==> config.mk <==
export PLATFORM = asap7
export DESIGN_NAME = ctrl_rw_pipe
export DESIGN_NICKNAME = d
export VERILOG_FILES = /design/src/rtl/ctrl_rw_pipe.sv
export SDC_FILE = /design/constraint.sdc
export NUM_CORES = 1
export LEC_CHECK = 0
export BUFFER_PORTS_ARGS = -buffer_cell BUFx3_ASAP7_75t_R
export CORE_ASPECT_RATIO = 1.75
export CORE_MARGIN = 2.5
export CORE_UTILIZATION = 47
export CORNER = WC
export DETAILED_ROUTE_END_ITERATION = 7
export GPL_ROUTABILITY_DRIVEN = 1
export HOLD_SLACK_MARGIN = 12.0
export PLACE_DENSITY = 0.66
export SYNTH_ARGS = -nofsm -noshare
export SYNTH_HDL_FRONTEND = slang
export SYNTH_SLANG_ARGS = --single-unit
==> constraint.sdc <==
# times in ps, capacitances in fF
create_clock -name CK_t -period 1680 [get_ports CK_t]
set_input_delay 168 -clock CK_t [delete_from_list [all_inputs] [get_ports CK_t]]
set_output_delay 168 -clock CK_t [all_outputs]
set_load 2 [all_outputs]
==> src/rtl/ctrl_rw_pipe.sv <==
// CAS data-window tracker: queues RD/WR commands, counts down their latency and launches bursts in issue order.
// Strobes appear one clock after a countdown expires; a head blocked by an active burst stalls in place.
module ctrl_rw_pipe #(
  parameter int DEPTH = 8,
  parameter int LAT_W = 7
) (
  input  logic                         CK_t,
  input  logic                         reset,
  input  logic                         cas_rdy,
  input  logic [2:0]                   cas_req,
  input  logic                         bc4,
  input  logic [4:0]                   CL,
  input  logic [4:0]                   CWL,
  input  logic [4:0]                   AL,
  input  logic [1:0]                   RD_PRE,
  input  logic [1:0]                   WR_PRE,
  output logic                         rd_rdy,
  output logic                         rda_rdy,
  output logic                         wr_rdy,
  output logic                         wra_rdy,
  output logic                         data_active,
  output logic                         rw_done,
  output logic                         data_idle,
  output logic [$clog2(DEPTH+1)-1:0]   q_count,
  output logic                         q_full,
  output logic                         overflow_err,
  output logic                         collision_err,
  output logic                         order_err
);

  localparam int CW = $clog2(DEPTH + 1);
  localparam logic [CW-1:0] FULL = CW'(DEPTH);
  localparam logic [0:0] ST_IDLE  = 1'b0;
  localparam logic [0:0] ST_BURST = 1'b1;
  localparam logic [2:0] CMD_RD  = 3'd1;
  localparam logic [2:0] CMD_RDA = 3'd2;
  localparam logic [2:0] CMD_WR  = 3'd3;
  localparam logic [2:0] CMD_WRA = 3'd4;

  logic [LAT_W-1:0] ent_cnt [DEPTH];
  logic [2:0]       ent_typ [DEPTH];
  logic             ent_bc4 [DEPTH];
  logic [LAT_W-1:0] nxt_cnt [DEPTH];
  logic [2:0]       nxt_typ [DEPTH];
  logic             nxt_bc4 [DEPTH];

  logic [CW-1:0]    count, count_nxt, wr_idx;
  logic [0:0]       state, state_nxt;
  logic [1:0]       beat, beat_nxt;
  logic             cur_bc4, bc4_nxt;

  logic             is_cas, is_rd, head_ready, last_beat, launch, push_ok, ord_hit;
  logic [LAT_W-1:0] rd_lat, wr_lat, push_lat, push_cnt;

  function automatic logic [LAT_W-1:0] dec(input logic [LAT_W-1:0] v);
    return (v == '0) ? v : v - LAT_W'(1);
  endfunction

  assign is_cas   = cas_rdy && (cas_req >= CMD_RD) && (cas_req <= CMD_WRA);
  assign is_rd    = (cas_req == CMD_RD) || (cas_req == CMD_RDA);
  assign rd_lat   = LAT_W'(CL) + LAT_W'(AL) + LAT_W'(RD_PRE);
  assign wr_lat   = LAT_W'(CWL) + LAT_W'(AL) + LAT_W'(WR_PRE);
  assign push_lat = is_rd ? rd_lat : wr_lat;
  assign push_cnt = (push_lat == '0) ? LAT_W'(1) : push_lat;

  // "Ready" means the countdown will read 0 after this edge.
  assign head_ready = (count != '0) && (ent_cnt[0] <= LAT_W'(1));
  assign last_beat  = (state == ST_BURST) && (beat == (cur_bc4 ? 2'd1 : 2'd3));
  assign launch     = head_ready && ((state == ST_IDLE) || last_beat);
  assign push_ok    = is_cas && ((count != FULL) || launch);
  assign wr_idx     = launch ? count - CW'(1) : count;

  always_comb begin
    for (int i = 0; i < DEPTH - 1; i++) begin
      nxt_cnt[i] = launch ? dec(ent_cnt[i+1]) : dec(ent_cnt[i]);
      nxt_typ[i] = launch ? ent_typ[i+1] : ent_typ[i];
      nxt_bc4[i] = launch ? ent_bc4[i+1] : ent_bc4[i];
    end
    nxt_cnt[DEPTH-1] = dec(ent_cnt[DEPTH-1]);
    nxt_typ[DEPTH-1] = ent_typ[DEPTH-1];
    nxt_bc4[DEPTH-1] = ent_bc4[DEPTH-1];
    for (int i = 0; i < DEPTH; i++) begin
      if (push_ok && (CW'(i) == wr_idx)) begin
        nxt_cnt[i] = push_cnt;
        nxt_typ[i] = cas_req;
        nxt_bc4[i] = bc4;
      end
    end
  end

  always_comb begin
    ord_hit = 1'b0;
    for (int i = 1; i < DEPTH; i++) begin
      if ((CW'(i) < count) && (ent_cnt[i] <= LAT_W'(1)) && (ent_cnt[0] > LAT_W'(1)))
        ord_hit = 1'b1;
    end
  end

  always_comb begin
    count_nxt = count;
    if (push_ok && !launch)
      count_nxt = count + CW'(1);
    else if (!push_ok && launch)
      count_nxt = count - CW'(1);
  end

  always_comb begin
    state_nxt = state;
    beat_nxt  = beat;
    bc4_nxt   = cur_bc4;
    if (launch) begin
      state_nxt = ST_BURST;
      beat_nxt  = 2'd0;
      bc4_nxt   = ent_bc4[0];
    end else if (last_beat) begin
      state_nxt = ST_IDLE;
      beat_nxt  = 2'd0;
    end else if (state == ST_BURST) begin
      beat_nxt  = beat + 2'd1;
    end
  end

  always_ff @(posedge CK_t or posedge reset) begin
    if (reset) begin
      count         <= '0;
      state         <= ST_IDLE;
      beat          <= 2'd0;
      cur_bc4       <= 1'b0;
      rd_rdy        <= 1'b0;
      rda_rdy       <= 1'b0;
      wr_rdy        <= 1'b0;
      wra_rdy       <= 1'b0;
      data_idle     <= 1'b1;
      q_full        <= 1'b0;
      overflow_err  <= 1'b0;
      collision_err <= 1'b0;
      order_err     <= 1'b0;
      for (int i = 0; i < DEPTH; i++) begin
        ent_cnt[i] <= '0;
        ent_typ[i] <= 3'd0;
        ent_bc4[i] <= 1'b0;
      end
    end else begin
      count   <= count_nxt;
      state   <= state_nxt;
      beat    <= beat_nxt;
      cur_bc4 <= bc4_nxt;
      for (int i = 0; i < DEPTH; i++) begin
        ent_cnt[i] <= nxt_cnt[i];
        ent_typ[i] <= nxt_typ[i];
        ent_bc4[i] <= nxt_bc4[i];
      end
      rd_rdy        <= launch && (ent_typ[0] == CMD_RD);
      rda_rdy       <= launch && (ent_typ[0] == CMD_RDA);
      wr_rdy        <= launch && (ent_typ[0] == CMD_WR);
      wra_rdy       <= launch && (ent_typ[0] == CMD_WRA);
      data_idle     <= (count_nxt == '0) && (state_nxt == ST_IDLE);
      q_full        <= (count_nxt == FULL);
      overflow_err  <= overflow_err | (is_cas && (count == FULL) && !launch);
      collision_err <= collision_err | (head_ready && (state == ST_BURST) && !last_beat);
      order_err     <= order_err | ord_hit;
    end
  end

  assign q_count     = count;
  assign data_active = (state == ST_BURST);
  assign rw_done     = last_beat;

endmodule

==> impl_metrics.py, run 1 <==
metrics = {
    "die": {
        "fp.dieW_microns": 16.3,
        "num_rows": 72,
        "start_util_pct": 48.2,
        "die_area_sq_um": 405,
        "num_io_pins": 41,
        "die_height_microns": 24.8,
        "core_area_sq_um": 218,
    },
    "run_status": {
        "status": "finished clean",
    },
    "pwr": {
        "ir_drop_mv": 1.30,
        "powerDensity_nw_per_um2": 3080,
        "power_leakage_nw": 1040,
    },
    "logic_synthesis": {
        "ys_types": 39,
        "ys_warn_count": 1,
        "ys_seq_area_share_pct": 37.8,
        "async_flop_share_pct": 100,
        "synth.top_cells.by_area": "DFFASRHQNx1 38%, AO21x1 9.6%, AOI211x1 5.2%, AND2x2 4.5%, NAND2x1 4.3%",
        "netlist.area_leader.share_pct": 37.8,
        "synth_common_cells": "116 x AO21x1, 105 x DFFASRHQNx1, 81 x INVx1",
        "yosysTopAreaCell": "DFFASRHQNx1",
        "syn-cell-area_sq_um": 105,
        "yosysMostFrequentCell": "AO21x1",
        "avgSynthCellArea_sq_um": 0.134,
        "synthCells": 786,
        "synth_ff_type": "DFFASRHQNx1",
        "ys_seq_elements": 105,
    },
    "min_path": {
        "hold_path_depth": 1,
        "min_from": "order_err$_DFF_PP0_",
        "hold_class": "reg2reg",
        "hold_end": "order_err$_DFF_PP0_",
    },
    "detailed_routing": {
        "vias": 7328,
        "via_per_inst": 6.96,
        "wl_per_cell_microns": 2.09,
        "final_antenna_net_count": 0,
        "drtPass1Iterations": 4,
        "finalWirelength_microns": 2200,
        "drc": 0,
        "drt-initial-drc-count": 181,
        "route.m3.wl_microns": 1310,
        "dr_wl_m4_microns": 139,
        "m2Wirelength_microns": 705,
    },
    "clock_tree": {
        "cts_tree": "built",
        "cts.sinks": 105,
        "clk_latency_ps": 105,
        "cts_buffers": 9,
        "cts_resized": 0,
        "post-cts-setup-buffers": 0,
        "cts_root_buf": "BUFx4",
        "cts.clk_slew.worst_paths_ps": 47,
        "cts_max_level": 3,
        "cts_max_path_buffers": 2,
        "ctsHoldBuffers": 0,
    },
    "global_route": {
        "grt_util_all_layers_pct": 6.69,
        "grt_pass1_wl_microns": 3480,
        "grt_pass1_vias": 6727,
        "grt_remaining_overflow": 0,
        "grt_max_degree": 78,
    },
    "sta": {
        "tightest_slew_ps": 289,
        "setup_ws_ps": 866,
        "rsz0062_at_grt": "no",
        "post-route-min-period_ps": 814,
        "slew_headroom_pct": 9.75,
        "finalClockSkew_ps": 8.22,
        "fin_setup_tns_ps": 0,
        "setup_viol": 0,
        "hold_viol": 0,
        "period_share_pct": 48.5,
        "max_clock_freq_mhz": 1230,
        "drv_slew": 0,
    },
    "critical_path": {
        "ff2ff_setup_slack_ps": 931,
        "worstReg2RegEnd": "ent_cnt[49]$_DFFE_PP0P_",
        "cpMaxStageDelayCell": "FAx1",
        "critPathArrivalTime_ps": 889,
        "path_cells": "BUFx3 > INVx1 > FAx1 > AND2x2 > FAx1 > FAx1 > XNOR2x2 > XNOR2x2 > XNOR2x2 > AND2x2 > AO21x1 > AO32x1 > AO21x1",
        "critPathCaptureType": "register",
        "path_class": "in2reg",
        "cp_data_required_time_ps": 1755,
        "slowest_delay_ps": 95,
        "r2r_start": "q_count[1]$_DFF_PP0_",
        "worstPathMaxFanout": 8,
        "rr_worst_depth": 8,
        "cp-start-kind": "primary input",
    },
    "cells_and_area": {
        "multi_input_area_sq_um": 58.4,
        "antennaDiodeCount": 0,
        "drive_gt1_share_pct": 25.7,
        "regArea_sq_um": 39.8,
        "syn_to_final_growth_pct": 10.7,
        "fill_cells": 1238,
        "final_core_util_pct": 53.4,
        "nets": 938,
    },
    "placement": {
        "dp_slack_ps": 761,
        "io_buffers": 40,
        "dpl.hpwl_microns": 1640,
        "gp_congestion": 0.539,
    },
    "flow_run": {
        "max_cap_violations": 0,
    },
}
## through the flow
step	hold slack, ps	instances	power [W]	cell area (sq um)
final	82.5	1053	0.000359	116
after global routing	85.6	1053	0.000374	116
after CTS	82.1	1053	0.000360	116
after detailed placement	82.6	1037	0.000327	115
after global placement	81.2	1037	0.000326	115
after floorplan	77.6	890	0.000305	110
## layout make-up
cell class / instances / area share, %
multi-input cells: 556 / 50.1
flip-flops and latches: 105 / 34.2
tie cells: 105 / 3.94
well taps: 144 / 3.60
repair buffers: 45 / 3.37
inverters: 82 / 3.13
clock buffers: 10 / 0.964
clock inverters: 6 / 0.688
## critical path: cells and delay by family
kind                       cells  cell delay (ps)
and+or+nand+nor                2               84
buffers and inverters          2               54
xor gates and xnor gates       3              153
AOI/OAI and AO/OA              3              187
adders and majority gates      3              240
## power breakdown
part | switching [W] | internal [W] | leakage, nW
Combinational | 0.0000910 | 0.000111 | 765
Sequential | 0.0000288 | 0.0000949 | 243
Clock | 0.0000213 | 0.0000114 | 29.1
Total | 0.000141 | 0.000217 | 1040
## flip-flops by register name, indices dropped and copies added (netlist names)
signal and count:
data_idle 1, ent_typ 24, beat 2, wra_rdy 1, rda_rdy 1, wr_rdy 1, q_full 1, cur_bc4 1
collision_err 1, order_err 1, data_active 1, ent_cnt 56, q_count 4, ent_bc4 8, overflow_err 1, rd_rdy 1
## worst max path at each step
stage,start,to,slack (ps),cells after the start
after floorplan,AL[1],ent_cnt[7]$_DFF_PP0_,849,13
after global placement,AL[1],ent_cnt[35]$_DFF_PP0_,772,13
after detailed placement,AL[1],ent_cnt[0]$_DFF_PP0_,761,13
after CTS,AL[1],ent_cnt[7]$_DFF_PP0_,879,13
after global routing,AL[1],ent_cnt[7]$_DFF_PP0_,858,13
final,AL[1],ent_cnt[42]$_DFF_PP0_,866,13
## cell families (layout without fill, tap and decap cells)
logic type      Yosys count  in the layout  share of synthesized area (%)
other cells               1            105                         0.0416
compound gates          258            258                           26.9
fa+ha+maj                11             11                           1.93
buf+inv                 124            143                           6.66
xor+xnor                 29             29                           4.43
simple gates            258            258                           22.2
flops                   105            105                           37.8
## cell usage in the layout, fill, tap and decap left out, types with 19 or more instances in the layout
cell type and count:
OA21x2 30, BUFx3 41, XNOR2x2 22, NAND2x1 52
DFFASRHQNx1 105, AO21x1 116, TIEHIx1 105, AOI21x1 24
INVx1 80, OA211x2 32, AND3x1 47, AND2x2 54
AND4x1 22, AOI211x1 31, NOR2x1 35, OR2x2 19
## layer usage
metal | share of wire, % | up-vias | global-route usage [%]
M1 | - | 2825 | -
M2 | 32 | 4203 | 12.1
M3 | 60 | 264 | 16.1
M4 | 6.3 | 36 | 1.87
M5 | 2.0 | 0 | 1.82
M6 | 0 | 0 | 0
M7 | 0 | - | 0
(Power assumes the default switching activity.)
==> inputs of run 2 (changes only) <==
Clock period 1680 ps to 750 ps, I/O delays scaled along.
==> impl_metrics.py, run 2 (synthesis results as in run 1) <==
metrics = {
    "cells_and_area": {
        "final_area_sq_um": 118,
        "final_common_cell": "AO21x1",
        "drive_gt1_share_pct": 27.3,
        "regArea_sq_um": 39.8,
        "reg.largest.list": "ent_cnt (56), ent_typ (24), ent_bc4 (8)",
        "fill_cells": 1259,
        "largest_reg_flops": 56,
        "multi_input_area_sq_um": 58.4,
        "syn_to_final_growth_pct": 12.2,
        "top_register": "ent_cnt",
        "antennaDiodeCount": 0,
        "layout_common_cells": "116 x AO21x1, 105 x DFFASRHQNx1, 105 x TIEHIx1",
        "nets": 957,
    },
    "min_path": {
        "hold_class": "in2reg",
    },
    "die": {
        "start_util_pct": 48.2,
        "core_area_sq_um": 218,
        "num_io_pins": 41,
        "fp.dieW_microns": 16.3,
        "die_height_microns": 24.8,
        "die_area_sq_um": 405,
        "num_rows": 72,
    },
    "sta": {
        "tightest_slew_ps": 206,
        "max_clock_freq_mhz": 1520,
        "hold_viol": 0,
        "slew_headroom_pct": 35.6,
        "post-route-min-period_ps": 658,
        "drv_slew": 0,
        "period_share_pct": 87.8,
        "setup_viol": 0,
        "finalClockSkew_ps": 8.26,
        "hold_slack_ps": 31.8,
        "rsz0062_at_grt": "no",
        "fin_setup_tns_ps": 0,
    },
    "pwr": {
        "power_leakage_nw": 1070,
        "powerDensity_nw_per_um2": 6860,
        "seq_power_share_pct": 33.2,
        "pwr-share-clk_pct": 9.3,
        "ir_drop_mv": 2.86,
        "switching_share_pct": 38.9,
        "p_int_w": 0.000494,
        "p_switching_w": 0.000315,
        "combinationalPowerShare_pct": 57.5,
    },
    "placement": {
        "io_buffers": 40,
        "dpl.hpwl_microns": 1670,
        "gp_congestion": 0.546,
        "placed_cell_area_sq_um": 116,
    },
    "detailed_routing": {
        "vias": 7403,
        "drt-initial-drc-count": 138,
        "finalWirelength_microns": 2200,
        "drtPass1Iterations": 3,
        "final_antenna_net_count": 0,
        "drc": 0,
        "wl_per_cell_microns": 2.05,
        "via_per_inst": 6.91,
    },
    "global_route": {
        "use_m3_pct": 16.4,
        "grt_pass1_vias": 6877,
        "grt.busiest_layer": "M3",
        "grt_util_all_layers_pct": 6.67,
        "grt_pass1_wl_microns": 3480,
        "grt_max_degree": 79,
        "use_m2_pct": 11.8,
        "m4_usage_pct": 1.99,
        "grt_remaining_overflow": 0,
    },
    "critical_path": {
        "worstPathMaxFanout": 26,
        "path_class": "reg2reg",
        "cp_data_required_time_ps": 825,
        "critPathCaptureType": "register",
        "critPathArrivalTime_ps": 733,
        "cp-start-kind": "register",
    },
    "clock_tree": {
        "cts_max_path_buffers": 2,
        "cts_resized": 0,
        "post-cts-setup-buffers": 0,
        "cts.sinks": 105,
        "cts_max_level": 3,
        "cts_root_buf": "BUFx4",
        "cts.clk_slew.worst_paths_ps": 48,
        "cts_tree": "built",
        "clk_latency_ps": 105,
        "cts_buffers": 9,
    },
    "run_status": {
        "status": "finished clean",
    },
    "flow_run": {
        "max_cap_violations": 0,
    },
}
-- run 2: area by class of cell --
class                   instances  area share, %
flip-flops and latches        105           33.7
multi-input cells             556           49.4
clock inverters                 4          0.346
repair buffers                 64           4.80
clock buffers                  12           1.18
tie cells                     105           3.89
inverters                      82           3.09
well taps                     144           3.55
-- run 2: through the flow --
step | utilization, % | instances | total power [W] | worst slack [ps]
final | 54.1 | 1072 | 0.000810 | 91.7
after global routing | 54.1 | 1072 | 0.000844 | 79.3
after CTS | 54.1 | 1072 | 0.000812 | 93.3
after detailed placement | 53.1 | 1051 | 0.000737 | 12.4
after global placement | 53.1 | 1051 | 0.000734 | 23.6
after floorplan | - | 890 | 0.000683 | 12.4
-- run 2: final timing paths --
check | from | to | slack (ps) | depth (start not counted)
max | cur_bc4$_DFFE_PP0P_ | ent_cnt[8]$_DFF_PP0_ | 92 | 7
min | bc4 | ent_bc4[2]$_DFFE_PP0P_ | 32 | 3
max reg2reg | cur_bc4$_DFFE_PP0P_ | ent_cnt[8]$_DFF_PP0_ | 92 | 7
min reg2reg | order_err$_DFF_PP0_ | order_err$_DFF_PP0_ | 81 | 1
max in group asynchronous | reset | ent_bc4[5]$_DFFE_PP0P_ | 512 | 4
min in group asynchronous | reset | beat[1]$_DFFE_PP0P_ | 32 | 3
-- run 2: critical path: stages, from the launching register on --
cell and delay [ps]:
DFFASRHQNx1 111, XNOR2x2 70, OAI21x1 62, AND2x4 85
XNOR2x2 69, AND4x1 124, OR2x2 67, OA21x2 32
-- run 2: power groups by stage --
| stage | Clock, W | Sequential [W] | Combinational [W] |
|---|---|---|---|
| 2_1_floorplan | 0 | 0.000265 | 0.000417 |
| 3_3_place_gp | 0 | 0.000273 | 0.000461 |
| 3_5_place_dp | 0 | 0.000274 | 0.000463 |
| 4_1_cts | 0.0000762 | 0.000270 | 0.000466 |
| 5_1_grt | 0.0000804 | 0.000274 | 0.000490 |
| 6_report | 0.0000751 | 0.000269 | 0.000466 |
-- run 2: metal layers --
layer	vias to the layer above	routed length (microns)
M5	0	37
M1	2863	-
M7	-	0
M3	249	1330
M6	0	0
M4	28	133
M2	4263	700
-- run 2: repair_timing --
item | 4_1_cts | 5_1_grt
setup endpoints to repair | 0 | 0
endpoints found under the hold margin | 67 | 0
hold buffers | 5 | 0
